Note: the PDK is modified. The flow below ran on ASAP7 with modified .lib files, in which the cells' delays, pin capacitances and power were randomly rescaled. The results are therefore not those of the original ASAP7. The other PDK files (.lef, .gds, wire RC) are unchanged.

`config.mk`:
```
export PLATFORM = asap7
export DESIGN_NAME = trap_ctrl
export DESIGN_NICKNAME = d
export VERILOG_FILES = /design/src/rtl/trap_ctrl.sv
export SDC_FILE = /design/constraint.sdc
export NUM_CORES = 1
export LEC_CHECK = 0
export BUFFER_PORTS_ARGS = -buffer_cell BUFx4_ASAP7_75t_R
export CAP_MARGIN = 25
export CELL_PAD_IN_SITES_DETAIL_PLACEMENT = 1
export CELL_PAD_IN_SITES_GLOBAL_PLACEMENT = 1
export CORE_UTILIZATION = 43
export CORNER = TC
export DETAILED_ROUTE_END_ITERATION = 10
export GPL_ROUTABILITY_DRIVEN = 0
export GPL_TIMING_DRIVEN = 0
export PLACE_DENSITY = 0.87
export SYNTH_ARGS = -nofsm -noshare
export SYNTH_HDL_FRONTEND = slang
export SYNTH_SLANG_ARGS = --single-unit
export TC_NLDM_LIB_FILES = /design/modified/asap7sc7p5t_AO_RVT_TT_nldm_211120.lib /design/modified/asap7sc7p5t_INVBUF_RVT_TT_nldm_220122.lib /design/modified/asap7sc7p5t_OA_RVT_TT_nldm_211120.lib /design/modified/asap7sc7p5t_SIMPLE_RVT_TT_nldm_211120.lib /design/modified/asap7sc7p5t_SEQ_RVT_TT_nldm_220123.lib
```
`constraint.sdc`:
```
# times in ps, capacitances in fF
create_clock -name clk -period 570 [get_ports clk]
set_clock_uncertainty 10 [all_clocks]
set_input_delay 57 -clock clk [delete_from_list [all_inputs] [get_ports clk]]
set_output_delay 57 -clock clk [all_outputs]
set_load 0.5 [all_outputs]
```
`src/rtl/trap_ctrl.sv`:
```
// Trap/mret sequencer and arbiter for the single-port machine CSR file.
// Optional timer-interrupt path is enabled by defining TRAP_CTRL_IRQ_EN.
module trap_ctrl #(
  parameter int                    DATA_LEN  = 32,
  parameter logic [DATA_LEN-1:0]   IRQ_CAUSE = 32'h80000007
) (
  input  logic                clk,
  input  logic                rst,
  input  logic                inst_csr_valid,
  input  logic                inst_csr_wen,
  input  logic                inst_csr_ren,
  input  logic [11:0]         inst_csr_addr,
  input  logic [DATA_LEN-1:0] inst_csr_wdata,
  output logic                inst_csr_ready,
  output logic [DATA_LEN-1:0] inst_csr_rdata,
  input  logic                exc_valid,
  input  logic [DATA_LEN-1:0] exc_cause,
  input  logic [DATA_LEN-1:0] exc_pc,
  input  logic                mret_valid,
  input  logic                irq_timer,
  input  logic [DATA_LEN-1:0] irq_pc,
  output logic                exc_ready,
  output logic                csr_wen,
  output logic                csr_ren,
  output logic [11:0]         csr_addr,
  output logic [DATA_LEN-1:0] csr_wdata,
  input  logic [DATA_LEN-1:0] csr_rdata,
  output logic                redirect_valid,
  output logic [DATA_LEN-1:0] redirect_pc,
  output logic                busy
);

  localparam logic [3:0] S_IDLE   = 4'd0;
  localparam logic [3:0] S_EPC    = 4'd1;
  localparam logic [3:0] S_CAUSE  = 4'd2;
  localparam logic [3:0] S_ST_RD  = 4'd3;
  localparam logic [3:0] S_ST_WR  = 4'd4;
  localparam logic [3:0] S_VEC    = 4'd5;
  localparam logic [3:0] S_REDIR  = 4'd6;
  localparam logic [3:0] S_EPC_RD = 4'd7;

  localparam logic [11:0] A_MSTATUS = 12'h300;
  localparam logic [11:0] A_MTVEC   = 12'h305;
  localparam logic [11:0] A_MEPC    = 12'h341;
  localparam logic [11:0] A_MCAUSE  = 12'h342;

  logic [3:0]          state_q, state_d;
  logic [DATA_LEN-1:0] save_pc_q, save_pc_d;
  logic [DATA_LEN-1:0] save_cause_q, save_cause_d;
  logic [DATA_LEN-1:0] st_tmp_q, st_tmp_d;
  logic [DATA_LEN-1:0] target_q, target_d;
  logic                is_mret_q, is_mret_d;
  logic [DATA_LEN-1:0] st_new;

`ifdef TRAP_CTRL_IRQ_EN
  logic mie_shadow_q, mie_shadow_d;
`else
  logic unused_irq;
  assign unused_irq = ^{irq_timer, irq_pc};
`endif

  assign busy = (state_q != S_IDLE);

  always_comb begin
    // NOTE: every signal written here gets a default first, so no latch is inferred.
    state_d        = state_q;
    save_pc_d      = save_pc_q;
    save_cause_d   = save_cause_q;
    st_tmp_d       = st_tmp_q;
    target_d       = target_q;
    is_mret_d      = is_mret_q;
`ifdef TRAP_CTRL_IRQ_EN
    mie_shadow_d   = mie_shadow_q;
`endif
    inst_csr_ready = 1'b0;
    inst_csr_rdata = '0;
    exc_ready      = 1'b0;
    csr_wen        = 1'b0;
    csr_ren        = 1'b0;
    csr_addr       = '0;
    csr_wdata      = '0;
    redirect_valid = 1'b0;
    redirect_pc    = '0;

    // Trap: MPIE <- MIE, MIE <- 0. Mret: MIE <- MPIE, MPIE <- 1. MPP is always M-mode.
    st_new = st_tmp_q;
    if (is_mret_q) begin
      st_new[3] = st_tmp_q[7];
      st_new[7] = 1'b1;
    end else begin
      st_new[7] = st_tmp_q[3];
      st_new[3] = 1'b0;
    end
    st_new[12:11] = 2'b11;

    case (state_q)
      S_IDLE: begin
        exc_ready = 1'b1;
        if (exc_valid) begin
          state_d      = S_EPC;
          save_pc_d    = exc_pc;
          save_cause_d = exc_cause;
          is_mret_d    = 1'b0;
        end else if (mret_valid) begin
          state_d   = S_ST_RD;
          is_mret_d = 1'b1;
        end
`ifdef TRAP_CTRL_IRQ_EN
        else if (irq_timer && mie_shadow_q) begin
          state_d      = S_EPC;
          save_pc_d    = irq_pc;
          save_cause_d = IRQ_CAUSE;
          is_mret_d    = 1'b0;
        end
`endif
        else if (inst_csr_valid) begin
          inst_csr_ready = 1'b1;
          csr_wen        = inst_csr_wen;
          csr_ren        = inst_csr_ren;
          csr_addr       = inst_csr_addr;
          csr_wdata      = inst_csr_wen ? inst_csr_wdata : '0;
          inst_csr_rdata = csr_rdata;
`ifdef TRAP_CTRL_IRQ_EN
          if (inst_csr_wen && inst_csr_addr == A_MSTATUS) mie_shadow_d = inst_csr_wdata[3];
`endif
        end
      end
      S_EPC: begin
        csr_wen   = 1'b1;
        csr_addr  = A_MEPC;
        csr_wdata = save_pc_q;
        state_d   = S_CAUSE;
      end
      S_CAUSE: begin
        csr_wen   = 1'b1;
        csr_addr  = A_MCAUSE;
        csr_wdata = save_cause_q;
        state_d   = S_ST_RD;
      end
      S_ST_RD: begin
        csr_ren  = 1'b1;
        csr_addr = A_MSTATUS;
        st_tmp_d = csr_rdata;
        state_d  = S_ST_WR;
      end
      S_ST_WR: begin
        csr_wen   = 1'b1;
        csr_addr  = A_MSTATUS;
        csr_wdata = st_new;
`ifdef TRAP_CTRL_IRQ_EN
        mie_shadow_d = st_new[3];
`endif
        state_d   = is_mret_q ? S_EPC_RD : S_VEC;
      end
      S_VEC: begin
        csr_ren  = 1'b1;
        csr_addr = A_MTVEC;
        target_d = {csr_rdata[DATA_LEN-1:2], 2'b00};
        state_d  = S_REDIR;
      end
      S_EPC_RD: begin
        csr_ren  = 1'b1;
        csr_addr = A_MEPC;
        target_d = csr_rdata;
        state_d  = S_REDIR;
      end
      S_REDIR: begin
        redirect_valid = 1'b1;
        redirect_pc    = target_q;
        state_d        = S_IDLE;
      end
      default: state_d = S_IDLE;
    endcase
  end

  always_ff @(posedge clk) begin
    // NOTE: sequential state uses non-blocking assignments only.
    if (rst) begin
      state_q      <= S_IDLE;
      save_pc_q    <= '0;
      save_cause_q <= '0;
      st_tmp_q     <= '0;
      target_q     <= '0;
      is_mret_q    <= 1'b0;
`ifdef TRAP_CTRL_IRQ_EN
      mie_shadow_q <= 1'b0;
`endif
    end else begin
      state_q      <= state_d;
      save_pc_q    <= save_pc_d;
      save_cause_q <= save_cause_d;
      st_tmp_q     <= st_tmp_d;
      target_q     <= target_d;
      is_mret_q    <= is_mret_d;
`ifdef TRAP_CTRL_IRQ_EN
      mie_shadow_q <= mie_shadow_d;
`endif
    end
  end

endmodule

```
`asap7_excerpts/config.mk`:
```
# Some lines of asap7/config.mk
# A value set with ?= is a default, which the design's own settings replace.
export DONT_USE_CELLS          = *x1p*_ASAP7* *xp*_ASAP7*
export DONT_USE_CELLS          += SDF* ICG*
export IO_PLACER_H             ?= M4
export IO_PLACER_V             ?= M5
export MIN_ROUTING_LAYER       ?= M2
export MIN_CLK_ROUTING_LAYER   ?= M4
export MAX_ROUTING_LAYER       ?= M7
```
`asap7_excerpts/tech.lef`:
```
# Some lines of asap7/lef/asap7_tech_1x_201209.lef
LAYER M2
  TYPE ROUTING ;
  DIRECTION HORIZONTAL ;
  WIDTH 0.018 ;
  PITCH 0.045 0.036 ;
END M2
LAYER M3
  TYPE ROUTING ;
  DIRECTION VERTICAL ;
  PITCH 0.036 ;
  WIDTH 0.018 ;
END M3
LAYER M4
  TYPE ROUTING ;
  DIRECTION HORIZONTAL ;
  PITCH 0.048 ;
  WIDTH 0.024 ;
END M4
LAYER M5
  TYPE ROUTING ;
  DIRECTION VERTICAL ;
  PITCH 0.048 ;
  WIDTH 0.024 ;
END M5
LAYER M6
  TYPE ROUTING ;
  DIRECTION HORIZONTAL ;
  PITCH 0.064 ;
  WIDTH 0.032 ;
END M6
LAYER M7
  TYPE ROUTING ;
  DIRECTION VERTICAL ;
  PITCH 0.064 ;
  WIDTH 0.032 ;
  TYPE ROUTING ;
  DIRECTION VERTICAL ;
END M7
# Some lines of asap7/lef/asap7sc7p5t_28_R_1x_220121a.lef
SITE asap7sc7p5t
  CLASS CORE ;
  SIZE 0.054 BY 0.270 ;
END asap7sc7p5t
```
`asap7_excerpts/setRC.tcl`:
```
# Some lines of asap7/setRC.tcl
# Resistance in kohm and capacitance in fF, per um of wire. Final timing uses extracted values instead.
set_layer_rc -layer M2 -resistance 4.62311E-02 -capacitance 1.84542E-01
set_layer_rc -layer M3 -resistance 3.63251E-02 -capacitance 1.53955E-01
set_layer_rc -layer M4 -resistance 2.03083E-02 -capacitance 1.89434E-01
set_layer_rc -layer M5 -resistance 1.93005E-02 -capacitance 1.71593E-01
set_layer_rc -layer M6 -resistance 1.18619E-02 -capacitance 1.76146E-01
set_layer_rc -layer M7 -resistance 1.25311E-02 -capacitance 1.47030E-01
set_wire_rc -signal -resistance 3.23151E-02 -capacitance 1.73323E-01
set_wire_rc -clock -resistance 5.13971E-02 -capacitance 1.44549E-01
```
`asap7_excerpts/modified/cells.lib`:
```
/* modified .lib: these are not the original PDK's values */
/* An excerpt, not the whole library; the values are the modified ones that the flow read. It holds,
   for a selection of cell families, the type with the most instances after synthesis of run 1. Some
   cells of the worst setup path after synthesis of run 1 are included. Some of that path's arcs
   have their delay table, with only the index points near the path's slews and loads. Of an arc's
   conditions, only those that set its delay on the path are kept. The other tables are samples, cut
   to their first index points. Units and nominal conditions, the same in each file, are given once.
   Everything else is left out. */
/* /design/modified/asap7sc7p5t_AO_RVT_TT_nldm_211120.lib (modified) */
library (asap7sc7p5t_AO_RVT_TT_nldm_211120) {
  delay_model : table_lookup;
  capacitive_load_unit (1,ff);
  leakage_power_unit : "1pW";
  time_unit : "1ps";
  voltage_unit : "1V";
  input_threshold_pct_fall : 50;
  input_threshold_pct_rise : 50;
  nom_voltage : 0.7;
  output_threshold_pct_fall : 50;
  output_threshold_pct_rise : 50;
  slew_lower_threshold_pct_fall : 10;
  slew_lower_threshold_pct_rise : 10;
  slew_upper_threshold_pct_fall : 90;
  slew_upper_threshold_pct_rise : 90;
  lu_table_template (delay_template_7x7_x1) {
    variable_1 : input_net_transition;
    variable_2 : total_output_net_capacitance;
  }
  cell (AO221x1_ASAP7_75t_R) {
    area : 0.1458;
    leakage_power () {
      value : 68.4813;
    }
    pin (Y) {
      direction : output;
      function : "(A1 * A2) + (B1 * B2) + (C)";
      timing () {
        related_pin : "C";
        timing_sense : positive_unate;
        timing_type : combinational;
        when : "(A1 * !A2 * B1 * !B2)";
        cell_fall (delay_template_7x7_x1) {
          index_1 ("10, 20, 40");
          index_2 ("0.72, 1.44, 2.88");
          values ( \
            "21.0963, 23.5795, 27.6878", \
            "22.7918, 25.2864, 29.3883", \
            "26.0619, 28.5539, 32.6721" \
          );
        }
      }
    }
    pin (A1) {
      direction : input;
      capacitance : 0.500225;
    }
    pin (A2) {
      direction : input;
      capacitance : 0.463862;
    }
    pin (B1) {
      direction : input;
      capacitance : 0.548906;
    }
    pin (B2) {
      direction : input;
      capacitance : 0.514051;
    }
    pin (C) {
      direction : input;
      capacitance : 0.510557;
    }
  }
}
/* /design/modified/asap7sc7p5t_INVBUF_RVT_TT_nldm_220122.lib (modified) */
library (asap7sc7p5t_INVBUF_RVT_TT_nldm_211120) {
  lu_table_template (delay_template_7x7_x1) {
    variable_1 : input_net_transition;
    variable_2 : total_output_net_capacitance;
  }
  cell (BUFx2_ASAP7_75t_R) {
    area : 0.0729;
    leakage_power () {
      value : 58.6632;
    }
    pin (Y) {
      direction : output;
      function : "A";
    }
    pin (A) {
      direction : input;
      capacitance : 0.480851;
    }
  }
  cell (BUFx3_ASAP7_75t_R) {
    area : 0.08748;
    pin (Y) {
      direction : output;
      function : "A";
      timing () {
        related_pin : "A";
        timing_sense : positive_unate;
        timing_type : combinational;
        cell_rise (delay_template_7x7_x1) {
          index_1 ("20, 40");
          index_2 ("2.88, 5.76, 11.52, 23.04");
          values ( \
            "22.0875, 26.1522, 33.7184, 48.6245", \
            "27.2269, 31.3596, 39.0212, 53.9113" \
          );
        }
      }
    }
    pin (A) {
      direction : input;
      capacitance : 0.566631;
    }
  }
  cell (BUFx4f_ASAP7_75t_R) {
    area : 0.11664;
    pin (Y) {
      direction : output;
      function : "A";
      timing () {
        related_pin : "A";
        timing_sense : positive_unate;
        timing_type : combinational;
        cell_fall (delay_template_7x7_x1) {
          index_1 ("10, 20, 40");
          index_2 ("2.88, 5.76, 11.52");
          values ( \
            "18.7872, 21.6301, 26.6941", \
            "22.2528, 25.1626, 30.214", \
            "28.2738, 31.3147, 36.4617" \
          );
        }
      }
    }
    pin (A) {
      direction : input;
      capacitance : 0.903771;
    }
  }
  cell (INVx1_ASAP7_75t_R) {
    area : 0.04374;
    leakage_power () {
      value : 19.9519;
    }
    pin (Y) {
      direction : output;
      function : "!A";
      timing () {
        related_pin : "A";
        timing_sense : negative_unate;
        timing_type : combinational;
        cell_rise (delay_template_7x7_x1) {
          index_1 ("5, 10, 20");
          index_2 ("0.72, 1.44");
          values ( \
            "5.18036, 7.38094", \
            "6.52452, 8.71193", \
            "8.6949, 11.4514" \
          );
        }
      }
    }
    pin (A) {
      direction : input;
      capacitance : 0.564134;
    }
  }
}
/* /design/modified/asap7sc7p5t_OA_RVT_TT_nldm_211120.lib (modified) */
library (asap7sc7p5t_OA_RVT_TT_nldm_211120) {
  lu_table_template (delay_template_7x7_x1) {
    variable_1 : input_net_transition;
    variable_2 : total_output_net_capacitance;
  }
  power_lut_template (power_template_7x7_x1) {
    variable_1 : input_transition_time;
    variable_2 : total_output_net_capacitance;
  }
  cell (OA211x2_ASAP7_75t_R) {
    area : 0.11664;
    leakage_power () {
      value : 58.625;
    }
    pin (Y) {
      direction : output;
      function : "(A1 * B * C) + (A2 * B * C)";
      timing () {
        related_pin : "A1";
        timing_sense : positive_unate;
        timing_type : combinational;
        cell_rise (delay_template_7x7_x1) {
          index_1 ("5, 10");
          index_2 ("1.44, 2.88");
          values ( \
            "22.1418, 25.6656", \
            "23.3277, 26.8559" \
          );
        }
      }
      internal_power () {
        related_pin : "C";
        when : "(!A1 * A2 * B)";
        rise_power (power_template_7x7_x1) {
          index_1 ("5, 10, 20");
          index_2 ("1.44, 2.88, 5.76");
          values ( \
            "0.173328, 0.179022, 0.186296", \
            "0.171513, 0.177335, 0.185108", \
            "0.17022, 0.175595, 0.182902" \
          );
        }
      }
    }
    pin (A1) {
      direction : input;
      capacitance : 0.366069;
    }
    pin (A2) {
      direction : input;
      capacitance : 0.387681;
    }
    pin (B) {
      direction : input;
      capacitance : 0.295359;
    }
    pin (C) {
      direction : input;
      capacitance : 0.303341;
    }
  }
}
/* /design/modified/asap7sc7p5t_SIMPLE_RVT_TT_nldm_211120.lib (modified) */
library (asap7sc7p5t_SIMPLE_RVT_TT_nldm_211120) {
  lu_table_template (delay_template_7x7_x1) {
    variable_1 : input_net_transition;
    variable_2 : total_output_net_capacitance;
  }
  power_lut_template (power_template_7x7_x1) {
    variable_1 : input_transition_time;
    variable_2 : total_output_net_capacitance;
  }
  cell (AND2x2_ASAP7_75t_R) {
    area : 0.08748;
    leakage_power () {
      value : 95.863;
    }
    pin (Y) {
      direction : output;
      function : "(A * B)";
      timing () {
        related_pin : "A";
        timing_sense : positive_unate;
        timing_type : combinational;
        cell_fall (delay_template_7x7_x1) {
          index_1 ("10, 20, 40");
          index_2 ("1.44, 2.88");
          values ( \
            "15.8593, 18.2162", \
            "18.5563, 20.828", \
            "23.4039, 25.741" \
          );
        }
      }
    }
    pin (A) {
      direction : input;
      capacitance : 0.531659;
    }
    pin (B) {
      direction : input;
      capacitance : 0.578954;
    }
  }
  cell (NAND2x1_ASAP7_75t_R) {
    area : 0.08748;
    leakage_power () {
      value : 54.7413;
    }
    pin (Y) {
      direction : output;
      function : "(!A) + (!B)";
      internal_power () {
        related_pin : "B";
        rise_power (power_template_7x7_x1) {
          index_1 ("5, 10");
          index_2 ("0.72, 1.44");
          values ( \
            "0.126032, 0.131045", \
            "0.121074, 0.125002" \
          );
        }
      }
    }
    pin (A) {
      direction : input;
      capacitance : 0.841656;
    }
    pin (B) {
      direction : input;
      capacitance : 0.841781;
    }
  }
  cell (NAND2x2_ASAP7_75t_R) {
    area : 0.1458;
    pin (Y) {
      direction : output;
      function : "(!A) + (!B)";
      timing () {
        related_pin : "B";
        timing_sense : negative_unate;
        timing_type : combinational;
        cell_rise (delay_template_7x7_x1) {
          index_1 ("5, 10");
          index_2 ("5.76, 11.52, 23.04");
          values ( \
            "13.5377, 22.4386, 40.0538", \
            "14.8012, 23.7311, 41.356" \
          );
        }
      }
    }
    pin (A) {
      direction : input;
      capacitance : 1.63374;
    }
    pin (B) {
      direction : input;
      capacitance : 1.73359;
    }
  }
  cell (NOR2x1_ASAP7_75t_R) {
    area : 0.08748;
    leakage_power () {
      value : 42.6727;
    }
    pin (Y) {
      direction : output;
      function : "(!A * !B)";
      timing () {
        related_pin : "B";
        timing_sense : negative_unate;
        timing_type : combinational;
        cell_fall (delay_template_7x7_x1) {
          index_1 ("20, 40, 80");
          index_2 ("0.72, 1.44");
          values ( \
            "12.6167, 16.0208", \
            "16.5006, 21.1404", \
            "21.8035, 28.0373" \
          );
        }
      }
    }
    pin (A) {
      direction : input;
      capacitance : 0.971319;
    }
    pin (B) {
      direction : input;
      capacitance : 0.986665;
    }
  }
  cell (OR3x1_ASAP7_75t_R) {
    area : 0.08748;
    leakage_power () {
      value : 61.2476;
    }
    pin (Y) {
      direction : output;
      function : "(A) + (B) + (C)";
      timing () {
        related_pin : "A";
        timing_sense : positive_unate;
        timing_type : combinational;
        cell_rise (delay_template_7x7_x1) {
          index_1 ("5, 10");
          index_2 ("0.72, 1.44");
          values ( \
            "9.44634, 11.6191", \
            "10.6361, 12.8048" \
          );
        }
      }
    }
    pin (A) {
      direction : input;
      capacitance : 0.603339;
    }
    pin (B) {
      direction : input;
      capacitance : 0.564123;
    }
    pin (C) {
      direction : input;
      capacitance : 0.564415;
    }
  }
}
/* /design/modified/asap7sc7p5t_SEQ_RVT_TT_nldm_220123.lib (modified) */
library (asap7sc7p5t_SEQ_RVT_TT_nldm_220123) {
  lu_table_template (delay_template_7x7) {
    variable_1 : input_net_transition;
    variable_2 : total_output_net_capacitance;
  }
  power_lut_template (passive_power_template_7x1) {
    variable_1 : input_transition_time;
  }
  cell (DFFHQNx1_ASAP7_75t_R) {
    area : 0.2916;
    leakage_power () {
      value : 137.842;
    }
    pin (QN) {
      direction : output;
      function : "IQN";
      timing () {
        related_pin : "CLK";
        timing_sense : non_unate;
        timing_type : rising_edge;
        cell_fall (delay_template_7x7) {
          index_1 ("5, 10, 20");
          index_2 ("0.72, 1.44, 2.88, 5.76");
          values ( \
            "37.6791, 42.0222, 48.9243, 59.2381", \
            "39.1223, 43.4642, 50.367, 60.6811", \
            "41.8376, 46.1807, 53.0821, 63.3988" \
          );
        }
      }
    }
    pin (CLK) {
      direction : input;
      capacitance : 0.446252;
      internal_power () {
        when : "(!D * !QN)";
        fall_power (passive_power_template_7x1) {
          index_1 ("5, 10, 20");
          values ( \
            "0.372994, 0.370763, 0.366929" \
          );
        }
      }
    }
    pin (D) {
      direction : input;
      capacitance : 0.525293;
    }
    ff (IQN,IQNN) {
      clocked_on : "CLK";
      next_state : "!D";
    }
  }
}
```
# results with the modified .lib
---- Use of the excerpt's cells after synthesis of run 1 ----
cells by type
  library cell                   count  area (um2)
  DFFHQNx1                       130    37.908
  NAND2x1                        130    11.372
  OA211x2                        123    14.347
  BUFx2                          98     7.144
  NOR2x1                         67     5.861
  AND2x2                         41     3.587
  BUFx3                          34     2.974
  AO221x1                        33     4.811
  OR3x1                          8      0.700
  INVx1                          5      0.219
  NAND2x2                        3      0.437
  BUFx4f                         2      0.233
  types not in the excerpt (13)  118    16.505
  total                          792    106.099

---- Cell delays on the worst setup path before layout of run 1 ----
No wires, ideal clock.
start of the path
  kind .................................... register to output
  clock arrival at the launching flip-flop .. 0.0 ps
arc by arc
  library cell  pins     edges       input slew (ps)  output load (fF)  arc delay (ps)
  DFFHQNx1      CLK->QN  rise->fall  0.0              2.55              45.9
  BUFx4f        A->Y     fall->fall  27.1             6.87              28.3
  AND2x2        A->Y     fall->fall  16.0             2.31              18.9
  NAND2x2       B->Y     fall->rise  9.7              9.03              19.8
  BUFx3         A->Y     rise->rise  35.9             9.87              35.7
  NOR2x1        B->Y     rise->fall  32.2             0.51              13.8
  AO221x1       C->Y     fall->fall  13.5             0.50              20.9
at the end point
  arrival ................................. 183.3 ps
  required time ........................... 503.0 ps
  setup slack ............................. 319.7 ps

# results with the modified .lib
==> results of run 1 <==
layout make-up:
type | instances | area [um2]
clock inverter | 10 | 0.889
clock buffer | 22 | 4.08
inverter | 7 | 0.394
tap | 114 | 3.32
timing repair buffer | 261 | 26.6
buffer | 193 | 19.7
sequential | 130 | 37.9
multi-input combinational | 462 | 48.1
fill | 1774 | 100
critical path, delay by kind of cell, from the launching register on:
family	cells	cell delay, ps
simple gates	3	62
flops	1	51
compound gates	1	25
buf+inv	3	93
kinds of logic after synthesis:
group                  Yosys count
AND/OR/NAND/NOR                261
AO/OA/AOI/OAI                  201
buffers and inverters          200
flip-flops                     130
metal layers:
metal / vias up / track usage [%] / routed length (um)
M7: - / 0 / 0
M3: 531 / 22.9 / 1420
M6: 0 / 0 / 0
M2: 4472 / 25.5 / 1160
M1: 3193 / - / -
M4: 130 / 5.60 / 329
M5: 0 / 3.14 / 109
sequential cells by signal, summed over array words and instances, names as in the netlist:
register / count
save_cause_q: 32
save_pc_q: 32
st_tmp_q: 30
target_q: 32
state_q: 3
is_mret_q: 1
worst paths after layout:
| path | slack [ps] | to | depth (start not counted) |
|---|---|---|---|
| worst max-delay path | 192 | csr_wdata[17] | 7 |
| worst min-delay path | 4 | save_cause_q[10]$_SDFFE_PP0P_ | 3 |
| worst max register to register | 338 | st_tmp_q[0]$_SDFFE_PP0P_ | 8 |
| worst min register to register | 51 | save_cause_q[10]$_SDFFE_PP0P_ | 2 |
through the flow:
stage	hold WS (ps)	total power [mW]	util, %	worst slack (ps)
after CTS	1.32	0.704	58.5	188
after global routing	0.198	0.725	58.5	178
after floorplan	47.9	0.416	-	320
after detailed placement	51.0	0.487	56.4	271
final	3.59	0.700	58.5	192
after global placement	51.6	0.485	56.4	271
report_power, final:
group	switching [mW]	internal [mW]
Sequential	0.0250	0.212
Clock	0.113	0.105
Combinational	0.110	0.135
cell usage after synthesis, types with 2 or more instances:
cell type	number	area, um2
AND2x2	41	3.59
AND3x1	6	0.525
AND4x1	3	0.306
AO21x1	7	0.612
AO221x1	33	4.81
AO32x1	3	0.350
AOI21x1	2	0.233
BUFx12f	6	1.57
BUFx2	98	7.14
BUFx3	34	2.97
BUFx4f	2	0.233
BUFx6f	53	7.73
DFFHQNx1	130	37.9
INVx1	5	0.219
NAND2x1	130	11.4
NAND2x2	3	0.437
NOR2x1	67	5.86
OA211x2	123	14.3
OA21x2	3	0.306
OAI22x1	30	4.37
OR2x2	2	0.175
OR3x1	8	0.700
timing repair:
item	CTS	global route
hold buffers	0	1
endpoints found under the hold margin	0	1
gates resized for setup	0	0
==> run_summary.xml, run 1 <==
<?xml version="1.0" encoding="UTF-8"?>
<metrics>
  <group name="status">
    <metric name="outcome" unit="">finished, final reports clean</metric>
  </group>
  <group name="layout">
    <metric name="stdcell_area" unit="um2">141</metric>
    <metric name="final_cells" unit="">1199</metric>
    <metric name="area_delta_synth_final" unit="%">32.9</metric>
    <metric name="final_common_cell" unit="">BUFx4</metric>
    <metric name="share_of_cells_above_drive_strength_1" unit="%">60.9</metric>
    <metric name="finish.net_count" unit="">1252</metric>
    <metric name="antenna_cells_inserted" unit="">0</metric>
    <metric name="commonest_cells_after_routing_fill_and_taps_aside" unit="">BUFx4, NAND2x1, DFFHQNx1, OA211x2, BUFx2</metric>
  </group>
  <group name="hold_path">
    <metric name="min-delay-start" unit="">rst</metric>
    <metric name="worstHoldPathType" unit="">in2reg</metric>
  </group>
  <group name="detailed_routing">
    <metric name="dr_total_vias" unit="">8326</metric>
    <metric name="first_iter_violations" unit="">167</metric>
    <metric name="remaining_antenna_violation_count" unit="">0</metric>
    <metric name="route.final.wire_length" unit="um">3020</metric>
    <metric name="routed_via_density" unit="">6.94</metric>
    <metric name="post-route-drc-count" unit="">0</metric>
    <metric name="routedWlPerCell" unit="um">2.52</metric>
    <metric name="dr.pass1.iters" unit="">4</metric>
  </group>
  <group name="worst_setup_path">
    <metric name="critPathCaptureType" unit="">primary output</metric>
    <metric name="critical_path_peak_fanout" unit="">10</metric>
    <metric name="slowest_delay" unit="ps">51</metric>
    <metric name="cp.required" unit="ps">503</metric>
    <metric name="worstPathCellList" unit="">BUFx4f -&gt; AND2x2 -&gt; NAND2x2 -&gt; BUFx3 -&gt; NOR2x1 -&gt; AO221x1 -&gt; BUFx4</metric>
    <metric name="reg2reg_from" unit="">state_q[2]$_SDFFE_PP0P_</metric>
    <metric name="critical_path_arrival" unit="ps">311</metric>
    <metric name="crit_slowest_cell" unit="">DFFHQNx1</metric>
    <metric name="timing.critical_path.from_type" unit="">flip-flop</metric>
    <metric name="critPathKind" unit="">reg2out</metric>
    <metric name="timing.critical_path.from" unit="">state_q[0]$_SDFFE_PP0P_</metric>
  </group>
  <group name="clock_tree">
    <metric name="numCtsBuffers" unit="">17</metric>
    <metric name="cts_tree" unit="">done</metric>
    <metric name="postCtsSetupRepairBufs" unit="">0</metric>
    <metric name="clk_path_buf_depth" unit="">2</metric>
    <metric name="clk-insertion-delay-late" unit="ps">77</metric>
    <metric name="cts_num_sinks" unit="">130</metric>
    <metric name="htreeDepth" unit="">4</metric>
    <metric name="clkTransAtPathRegs" unit="ps">15</metric>
    <metric name="cts_root_buf" unit="">BUFx4</metric>
  </group>
  <group name="synth">
    <metric name="syn-instance-count" unit="">792</metric>
    <metric name="synth-compound-area-share" unit="%">23.6</metric>
    <metric name="synth_comb_area_leader" unit="">compound AO/OA/AOI/OAI gates</metric>
    <metric name="net_count_of_the_mapped_netlist" unit="">972</metric>
    <metric name="synthXorXnorAreaFrac" unit="%">0</metric>
    <metric name="synth.lib_cells_used.distinct" unit="">25</metric>
    <metric name="synthArstFlopShare" unit="%">0</metric>
    <metric name="synth-warning-count" unit="">1</metric>
    <metric name="synth_area_per_cell" unit="um2">0.134</metric>
    <metric name="post_synth_fa_ha_maj_area_fraction" unit="%">0</metric>
    <metric name="ys_dominant_reg_cell" unit="">DFFHQNx1</metric>
    <metric name="synth_simple_gate_area_share" unit="%">21.8</metric>
    <metric name="seq_area_frac_synth" unit="%">35.7</metric>
    <metric name="ys_seq_elements" unit="">130</metric>
    <metric name="cell_area_after_synthesis" unit="um2">106</metric>
  </group>
  <group name="sta">
    <metric name="maxClockFrequency" unit="MHz">2640</metric>
    <metric name="grt_setup_unrepaired" unit="">false</metric>
    <metric name="period_minus_slack" unit="ps">378</metric>
    <metric name="final-hold-violation-count" unit="">0</metric>
    <metric name="setup_viol" unit="">0</metric>
    <metric name="tns" unit="ps">0</metric>
    <metric name="timing.slew.headroom" unit="%">80.7</metric>
    <metric name="worstMarginPinSlew" unit="ps">61.7</metric>
    <metric name="timing_max_transition_violations_final" unit="">0</metric>
    <metric name="timing.final.crit_share" unit="%">66.4</metric>
  </group>
  <group name="die">
    <metric name="floorplan.rows" unit="">57</metric>
    <metric name="coreArea" unit="um2">241</metric>
    <metric name="die_y" unit="um">17.7</metric>
    <metric name="effective_utilization_at_floorplan" unit="%">44.0</metric>
    <metric name="fp.dieW" unit="um">17.7</metric>
    <metric name="die_area" unit="um2">314</metric>
    <metric name="top_level_ports" unit="">294</metric>
  </group>
  <group name="grt">
    <metric name="first_global_vias" unit="">8234</metric>
    <metric name="grt_start_max_net_pins" unit="">17</metric>
    <metric name="grt_util_all_layers" unit="%">11.7</metric>
    <metric name="gr-total-overflow" unit="">0</metric>
    <metric name="grt_pass1_wl" unit="um">4610</metric>
  </group>
  <group name="pwr">
    <metric name="pwr_density_cell" unit="nW/um2">4960</metric>
    <metric name="total_leakage_power" unit="nW">75.3</metric>
    <metric name="ir_worst_vdd" unit="V">0.00182</metric>
  </group>
  <group name="placement">
    <metric name="port_buffers" unit="">260</metric>
    <metric name="placed_cells_incl_taps" unit="">1166</metric>
    <metric name="detailed_place.area" unit="um2">136</metric>
    <metric name="dp_hpwl" unit="um">2410</metric>
  </group>
  <group name="job">
    <metric name="cap_violations" unit="">0</metric>
  </group>
</metrics>
(Power assumes the default switching activity.)
==> run 2: changes to the inputs <==
Settings changed: CORE_UTILIZATION 43 to 36, PLACE_DENSITY 0.87 to 0.78.
Clock period 570 ps to 335 ps, I/O delays scaled along.
# results with the modified .lib
==> run_summary.xml, run 2 (synthesized netlist as in run 1, its figures left out) <==
<?xml version="1.0" encoding="UTF-8"?>
<metrics>
  <group name="detailed_routing">
    <metric name="dr_total_vias" unit="">8958</metric>
    <metric name="dr.pass1.iters" unit="">4</metric>
    <metric name="routedWlPerCell" unit="um">2.54</metric>
    <metric name="post-route-drc-count" unit="">0</metric>
    <metric name="remaining_antenna_violation_count" unit="">0</metric>
    <metric name="route.final.wire_length" unit="um">3360</metric>
    <metric name="first_iter_violations" unit="">189</metric>
    <metric name="routed_via_density" unit="">6.77</metric>
  </group>
  <group name="layout">
    <metric name="stdcell_area" unit="um2">151</metric>
    <metric name="antenna_cells_inserted" unit="">0</metric>
    <metric name="final_common_cell" unit="">BUFx4</metric>
    <metric name="fillers" unit="">2024</metric>
    <metric name="finish.net_count" unit="">1365</metric>
    <metric name="commonest_cells_after_routing_fill_and_taps_aside" unit="">BUFx4, BUFx2, DFFHQNx1, NAND2x1, OA211x2</metric>
    <metric name="share_of_cells_above_drive_strength_1" unit="%">65.1</metric>
    <metric name="area_delta_synth_final" unit="%">42.5</metric>
    <metric name="postLayoutCoreUtil" unit="%">51.9</metric>
    <metric name="reg_top3" unit="">save_cause_q x32, save_pc_q x32, target_q x32</metric>
  </group>
  <group name="sta">
    <metric name="maxClockFrequency" unit="MHz">3090</metric>
    <metric name="final-hold-violation-count" unit="">0</metric>
    <metric name="setup_ws" unit="ps">10.9</metric>
    <metric name="grt_setup_unrepaired" unit="">true</metric>
    <metric name="timing_max_transition_violations_final" unit="">0</metric>
    <metric name="timing.slew.headroom" unit="%">82.5</metric>
    <metric name="timing.final.crit_share" unit="%">96.7</metric>
    <metric name="period_minus_slack" unit="ps">324</metric>
    <metric name="worstMarginPinSlew" unit="ps">55.9</metric>
    <metric name="tns" unit="ps">0</metric>
    <metric name="setup_viol" unit="">0</metric>
  </group>
  <group name="status">
    <metric name="outcome" unit="">finished, final reports clean</metric>
  </group>
  <group name="clock_tree">
    <metric name="clk_path_buf_depth" unit="">2</metric>
    <metric name="htreeDepth" unit="">4</metric>
    <metric name="clk-insertion-delay-late" unit="ps">78</metric>
    <metric name="cts_root_buf" unit="">BUFx4</metric>
    <metric name="cts_tree" unit="">done</metric>
    <metric name="numCtsBuffers" unit="">17</metric>
    <metric name="clkTransAtPathRegs" unit="ps">14</metric>
    <metric name="cts_num_sinks" unit="">130</metric>
  </group>
  <group name="die">
    <metric name="die_y" unit="um">19.2</metric>
    <metric name="floorplan.rows" unit="">63</metric>
    <metric name="effective_utilization_at_floorplan" unit="%">36.4</metric>
    <metric name="die_area" unit="um2">367</metric>
    <metric name="coreArea" unit="um2">291</metric>
    <metric name="top_level_ports" unit="">294</metric>
    <metric name="fp.dieW" unit="um">19.2</metric>
  </group>
  <group name="placement">
    <metric name="dp_hpwl" unit="um">2520</metric>
    <metric name="port_buffers" unit="">260</metric>
    <metric name="placement.setup.worst_slack" unit="ps">62.0</metric>
    <metric name="detailed_place.area" unit="um2">136</metric>
  </group>
  <group name="worst_setup_path">
    <metric name="critPathKind" unit="">reg2out</metric>
    <metric name="cp.required" unit="ps">292</metric>
    <metric name="timing.critical_path.from_type" unit="">flip-flop</metric>
    <metric name="critical_path_peak_fanout" unit="">10</metric>
    <metric name="critical_path_arrival" unit="ps">281</metric>
    <metric name="critPathCaptureType" unit="">primary output</metric>
  </group>
  <group name="pwr">
    <metric name="pwr_density_cell" unit="nW/um2">8100</metric>
    <metric name="total_leakage_power" unit="nW">80.9</metric>
    <metric name="swShare" unit="%">35.9</metric>
    <metric name="power.net_switching" unit="mW">0.440</metric>
    <metric name="pwr-share-seq" unit="%">33.0</metric>
    <metric name="power_frac_clock" unit="%">30.2</metric>
    <metric name="cellInternalPower" unit="mW">0.784</metric>
    <metric name="ir_worst_vdd" unit="V">0.00304</metric>
    <metric name="power_frac_comb" unit="%">36.9</metric>
  </group>
  <group name="grt">
    <metric name="gr-total-overflow" unit="">0</metric>
    <metric name="first_global_vias" unit="">8615</metric>
    <metric name="grt_pass1_wl" unit="um">4920</metric>
    <metric name="grt_util_all_layers" unit="%">11.0</metric>
    <metric name="grt_start_max_net_pins" unit="">17</metric>
  </group>
  <group name="job">
    <metric name="cap_violations" unit="">0</metric>
  </group>
  <group name="hold_path">
    <metric name="worstHoldPathType" unit="">in2reg</metric>
  </group>
</metrics>
==> run 2: path summary, 6_finish.rpt <==
kind                                 from                         end  slack (ps)  cells after the start
setup / recovery  state_q[0]$_SDFFE_PP0P_                 csr_addr[7]          11                      8
hold / removal                 mret_valid     state_q[0]$_SDFFE_PP0P_           6                      4
setup reg to reg  state_q[0]$_SDFFE_PP0P_  save_pc_q[30]$_SDFFE_PP0P_          82                      9
hold reg to reg    is_mret_q$_SDFFE_PP0P_      is_mret_q$_SDFFE_PP0P_          60                      3
==> run 2: layout make-up <==
| type | instances | area, um2 | area share [%] |
|---|---|---|---|
| multi-input combinational | 462 | 48.4 | 32.0 |
| sequential | 130 | 37.9 | 25.1 |
| timing repair buffer | 374 | 35.1 | 23.2 |
| buffer | 193 | 20.8 | 13.7 |
| clock buffer | 20 | 3.89 | 2.57 |
| tap | 126 | 3.67 | 2.43 |
| clock inverter | 11 | 0.948 | 0.627 |
| inverter | 7 | 0.423 | 0.280 |
==> run 2: critical path: stages (launching register included) <==
cell and delay, ps:
DFFHQNx1 52, AND2x4 18, NAND2x2 8, INVx5 7
AND3x1 17, BUFx3 26, BUFx4f 29, AND2x2 18
BUFx4 21
==> run 2: timing repair <==
item / 4_1_cts / 5_1_grt
gates resized for setup: 30 / 27
cloned: 1 / 2
hold buffers: 104 / 0
setup buffers: 1 / 6
pin swaps: 1 / 3
hold endpoints to repair: 127 / 0
setup endpoints to repair: 91 / 100
==> run 2: metrics by stage <==
| stage | hold slack, ps | std cells | total power [mW] |
|---|---|---|---|
| 2_1_floorplan | 32.8 | 792 | 0.709 |
| 3_3_place_gp | 50.5 | 1178 | 0.829 |
| 3_5_place_dp | 50.5 | 1178 | 0.833 |
| 4_1_cts | 3.25 | 1315 | 1.22 |
| 5_1_grt | 2.59 | 1323 | 1.27 |
| 6_report | 6.21 | 1323 | 1.22 |
==> run 2: per-layer routing <==
metal / routed length (um) / part of all wire [%] / global-route usage (%)
M5: 144 / 4.3 / 3.26
M6: 0 / 0 / 0
M7: 0 / 0 / 0
M3: 1560 / 46 / 21.7
M4: 334 / 9.9 / 4.33
M2: 1330 / 40 / 24.5
==> run 2: power groups by stage <==
stage	logic [mW]	clock network, mW	registers (mW)
2_1_floorplan	0.302	0	0.406
3_3_place_gp	0.418	0	0.412
3_5_place_dp	0.421	0	0.412
4_1_cts	0.445	0.375	0.403
5_1_grt	0.475	0.390	0.406
6_report	0.451	0.369	0.403
==> run 3: changes to the inputs <==
==> constraint.sdc (replaced) <==
# times in ps, capacitances in fF
create_clock -name clk -period 335 [get_ports clk]
set_clock_uncertainty 10 [all_clocks]
set_input_delay 50.25 -clock clk [delete_from_list [all_inputs] [get_ports clk]]
set_output_delay 50.25 -clock clk [all_outputs]
set_load 0.5 [all_outputs]
# results with the modified .lib
==> run_summary.xml, run 3 (synthesized netlist as in run 1, its figures left out) <==
<?xml version="1.0" encoding="UTF-8"?>
<metrics>
  <group name="status">
    <metric name="outcome" unit="">complete, but fails checks</metric>
    <metric name="violations" unit="">setup timing</metric>
  </group>
  <group name="worst_setup_path">
    <metric name="critPathKind" unit="">reg2out</metric>
    <metric name="timing.reg2reg.setup_slack" unit="ps">82</metric>
    <metric name="cp.required" unit="ps">275</metric>
    <metric name="worstPathCellList" unit="">BUFx3 -&gt; BUFx6f -&gt; OR3x1 -&gt; BUFx6f -&gt; BUFx6f -&gt; NOR2x1 -&gt; BUFx4</metric>
    <metric name="timing.rr.end" unit="">save_pc_q[30]$_SDFFE_PP0P_</metric>
    <metric name="worst_path_most_repeated_cell" unit="">BUFx6f</metric>
    <metric name="critPathTopFamily" unit="">buffers and inverters</metric>
    <metric name="timing.critical_path.from_type" unit="">flip-flop</metric>
    <metric name="reg2reg_from" unit="">state_q[0]$_SDFFE_PP0P_</metric>
    <metric name="crit_slowest_cell" unit="">DFFHQNx1</metric>
    <metric name="worstRegToRegCells" unit="">9</metric>
    <metric name="critical_path_arrival" unit="ps">279</metric>
    <metric name="critPathCaptureType" unit="">primary output</metric>
    <metric name="critical_path_peak_fanout" unit="">8</metric>
    <metric name="slowest_delay" unit="ps">52</metric>
    <metric name="critical_path_buffers_and_inverters" unit="">5</metric>
  </group>
  <group name="hold_path">
    <metric name="min-delay-start" unit="">exc_valid</metric>
    <metric name="min_delay_path_depth" unit="">3</metric>
    <metric name="worstHoldEndpoint" unit="">state_q[0]$_SDFFE_PP0P_</metric>
    <metric name="worstHoldPathType" unit="">in2reg</metric>
  </group>
  <group name="layout">
    <metric name="antenna_cells_inserted" unit="">0</metric>
    <metric name="finish.net_count" unit="">1289</metric>
    <metric name="reg_top3" unit="">save_cause_q x32, save_pc_q x32, target_q x32</metric>
    <metric name="share_of_cells_above_drive_strength_1" unit="%">66.2</metric>
    <metric name="commonest_cells_after_routing_fill_and_taps_aside" unit="">BUFx4, BUFx6f, DFFHQNx1, NAND2x1, OA211x2</metric>
    <metric name="final_common_cell" unit="">BUFx4</metric>
    <metric name="area_delta_synth_final" unit="%">46.8</metric>
  </group>
  <group name="sta">
    <metric name="maxClockFrequency" unit="MHz">2940</metric>
    <metric name="setup_viol" unit="">32</metric>
    <metric name="final-hold-violation-count" unit="">0</metric>
    <metric name="worstMarginPinSlew" unit="ps">56.0</metric>
    <metric name="grt_setup_unrepaired" unit="">true</metric>
    <metric name="timing.final.crit_share" unit="%">101</metric>
    <metric name="timing_max_transition_violations_final" unit="">0</metric>
    <metric name="tns" unit="ps">-62.1</metric>
    <metric name="setup_ws" unit="ps">-4.61</metric>
    <metric name="timing.slew.headroom" unit="%">82.5</metric>
    <metric name="period_minus_slack" unit="ps">340</metric>
  </group>
  <group name="pwr">
    <metric name="total_leakage_power" unit="nW">91.0</metric>
    <metric name="ir_worst_vdd" unit="V">0.00318</metric>
    <metric name="total_power" unit="mW">1.26</metric>
    <metric name="pwr_density_cell" unit="nW/um2">8080</metric>
  </group>
  <group name="grt">
    <metric name="grt_pass1_wl" unit="um">4740</metric>
    <metric name="gr-total-overflow" unit="">0</metric>
    <metric name="first_global_vias" unit="">8158</metric>
    <metric name="grt_util_all_layers" unit="%">10.7</metric>
    <metric name="grt_start_max_net_pins" unit="">17</metric>
  </group>
  <group name="job">
    <metric name="cap_violations" unit="">0</metric>
  </group>
  <group name="clock_tree">
    <metric name="cts_tree" unit="">done</metric>
    <metric name="clkTransAtPathRegs" unit="ps">14</metric>
    <metric name="cts_num_sinks" unit="">130</metric>
    <metric name="numCtsBuffers" unit="">17</metric>
    <metric name="cts_root_buf" unit="">BUFx4</metric>
    <metric name="htreeDepth" unit="">4</metric>
    <metric name="clk-insertion-delay-late" unit="ps">78</metric>
    <metric name="clk_path_buf_depth" unit="">2</metric>
  </group>
  <group name="detailed_routing">
    <metric name="dr_total_vias" unit="">8583</metric>
    <metric name="remaining_antenna_violation_count" unit="">0</metric>
    <metric name="routed_via_density" unit="">6.88</metric>
    <metric name="routedWlPerCell" unit="um">2.74</metric>
    <metric name="dr.pass1.iters" unit="">6</metric>
    <metric name="post-route-drc-count" unit="">0</metric>
    <metric name="first_iter_violations" unit="">151</metric>
    <metric name="route.final.wire_length" unit="um">3420</metric>
  </group>
  <group name="placement">
    <metric name="port_buffers" unit="">260</metric>
    <metric name="dp_hpwl" unit="um">2520</metric>
  </group>
  <group name="die">
    <metric name="effective_utilization_at_floorplan" unit="%">36.4</metric>
    <metric name="coreArea" unit="um2">291</metric>
    <metric name="die_y" unit="um">19.2</metric>
    <metric name="fp.dieW" unit="um">19.2</metric>
    <metric name="floorplan.rows" unit="">63</metric>
    <metric name="die_area" unit="um2">367</metric>
    <metric name="top_level_ports" unit="">294</metric>
  </group>
</metrics>
run 3: cell count changes in the layout (fill, tap and decap cells not counted), sizes merged:
cell,before,now
AND3,6,7
BUF,587,510
run 3: where the power goes:
| part | switching (mW) | leakage (nW) | total, mW | internal [mW] |
|---|---|---|---|---|
| registers | 0.0458 | 17.4 | 0.406 | 0.361 |
| clock network | 0.196 | 2.91 | 0.370 | 0.174 |
| logic | 0.216 | 70.7 | 0.483 | 0.266 |
run 3: how the worst max path moves through the flow:
stage | startpoint | endpoint | slack (ps) | cells after the start
6_report | state_q[1]$_SDFFE_PP0P_ | redirect_pc[5] | -5 | 7
5_1_grt | state_q[1]$_SDFFE_PP0P_ | redirect_pc[5] | -15 | 7
4_1_cts | state_q[1]$_SDFFE_PP0P_ | csr_wdata[11] | -8 | 6
3_5_place_dp | state_q[0]$_SDFFE_PP0P_ | csr_wdata[10] | 45 | 7
3_3_place_gp | state_q[0]$_SDFFE_PP0P_ | csr_wdata[10] | 44 | 7
2_1_floorplan | state_q[0]$_SDFFE_PP0P_ | csr_wdata[10] | 91 | 6
run 3: repair_timing:
action / in CTS / in global routing
cloned: 4 / 12
endpoints found under the hold margin: 3 / 0
endpoints found under the setup margin: 105 / 106
setup buffers: 7 / 10
gates resized for setup: 85 / 238
pin swaps: 4 / 26
hold buffers: 5 / 0
run 3: layout make-up:
cell class                 count  area, um2
clock inverter                11      0.948
inverter                       7      0.452
sequential                   130       37.9
timing repair buffer         297       34.4
buffer                       193       22.2
clock buffer                  20       3.89
tap                          126       3.67
multi-input combinational    463       52.3
fill                        1900        135
run 3: metal layers:
metal  vias up  routed length, um  track usage [%]
M1        3268                  -                -
M3         519               1540             20.3
M2        4661               1360             23.5
M5           0                150             3.48
M4         135                370             5.09
M6           0                  0                0
M7           -                  0                0
run 3: metrics by stage:
step                      cell area [um2]  hold WS (ps)  util (%)  worst slack [ps]  cells
after floorplan                       106          47.9         -              91.4    792
after global placement                136          50.5      46.8              44.5   1178
after detailed placement              136          50.5      46.8              45.2   1178
after CTS                             145          5.33      49.9             -7.64   1225
after global routing                  156          4.03      53.5             -14.8   1247
final                                 156          8.21      53.5             -4.61   1247
run 3: worst register-to-register path, stage by stage (launching register included):
cell	delay (ps)
DFFHQNx1	51
AND2x4	19
NAND2x2	11
INVx5	8
BUFx3	21
NAND2x2	15
BUFx12f	22
BUFx2	38
OA211x2	31
BUFx6f	15
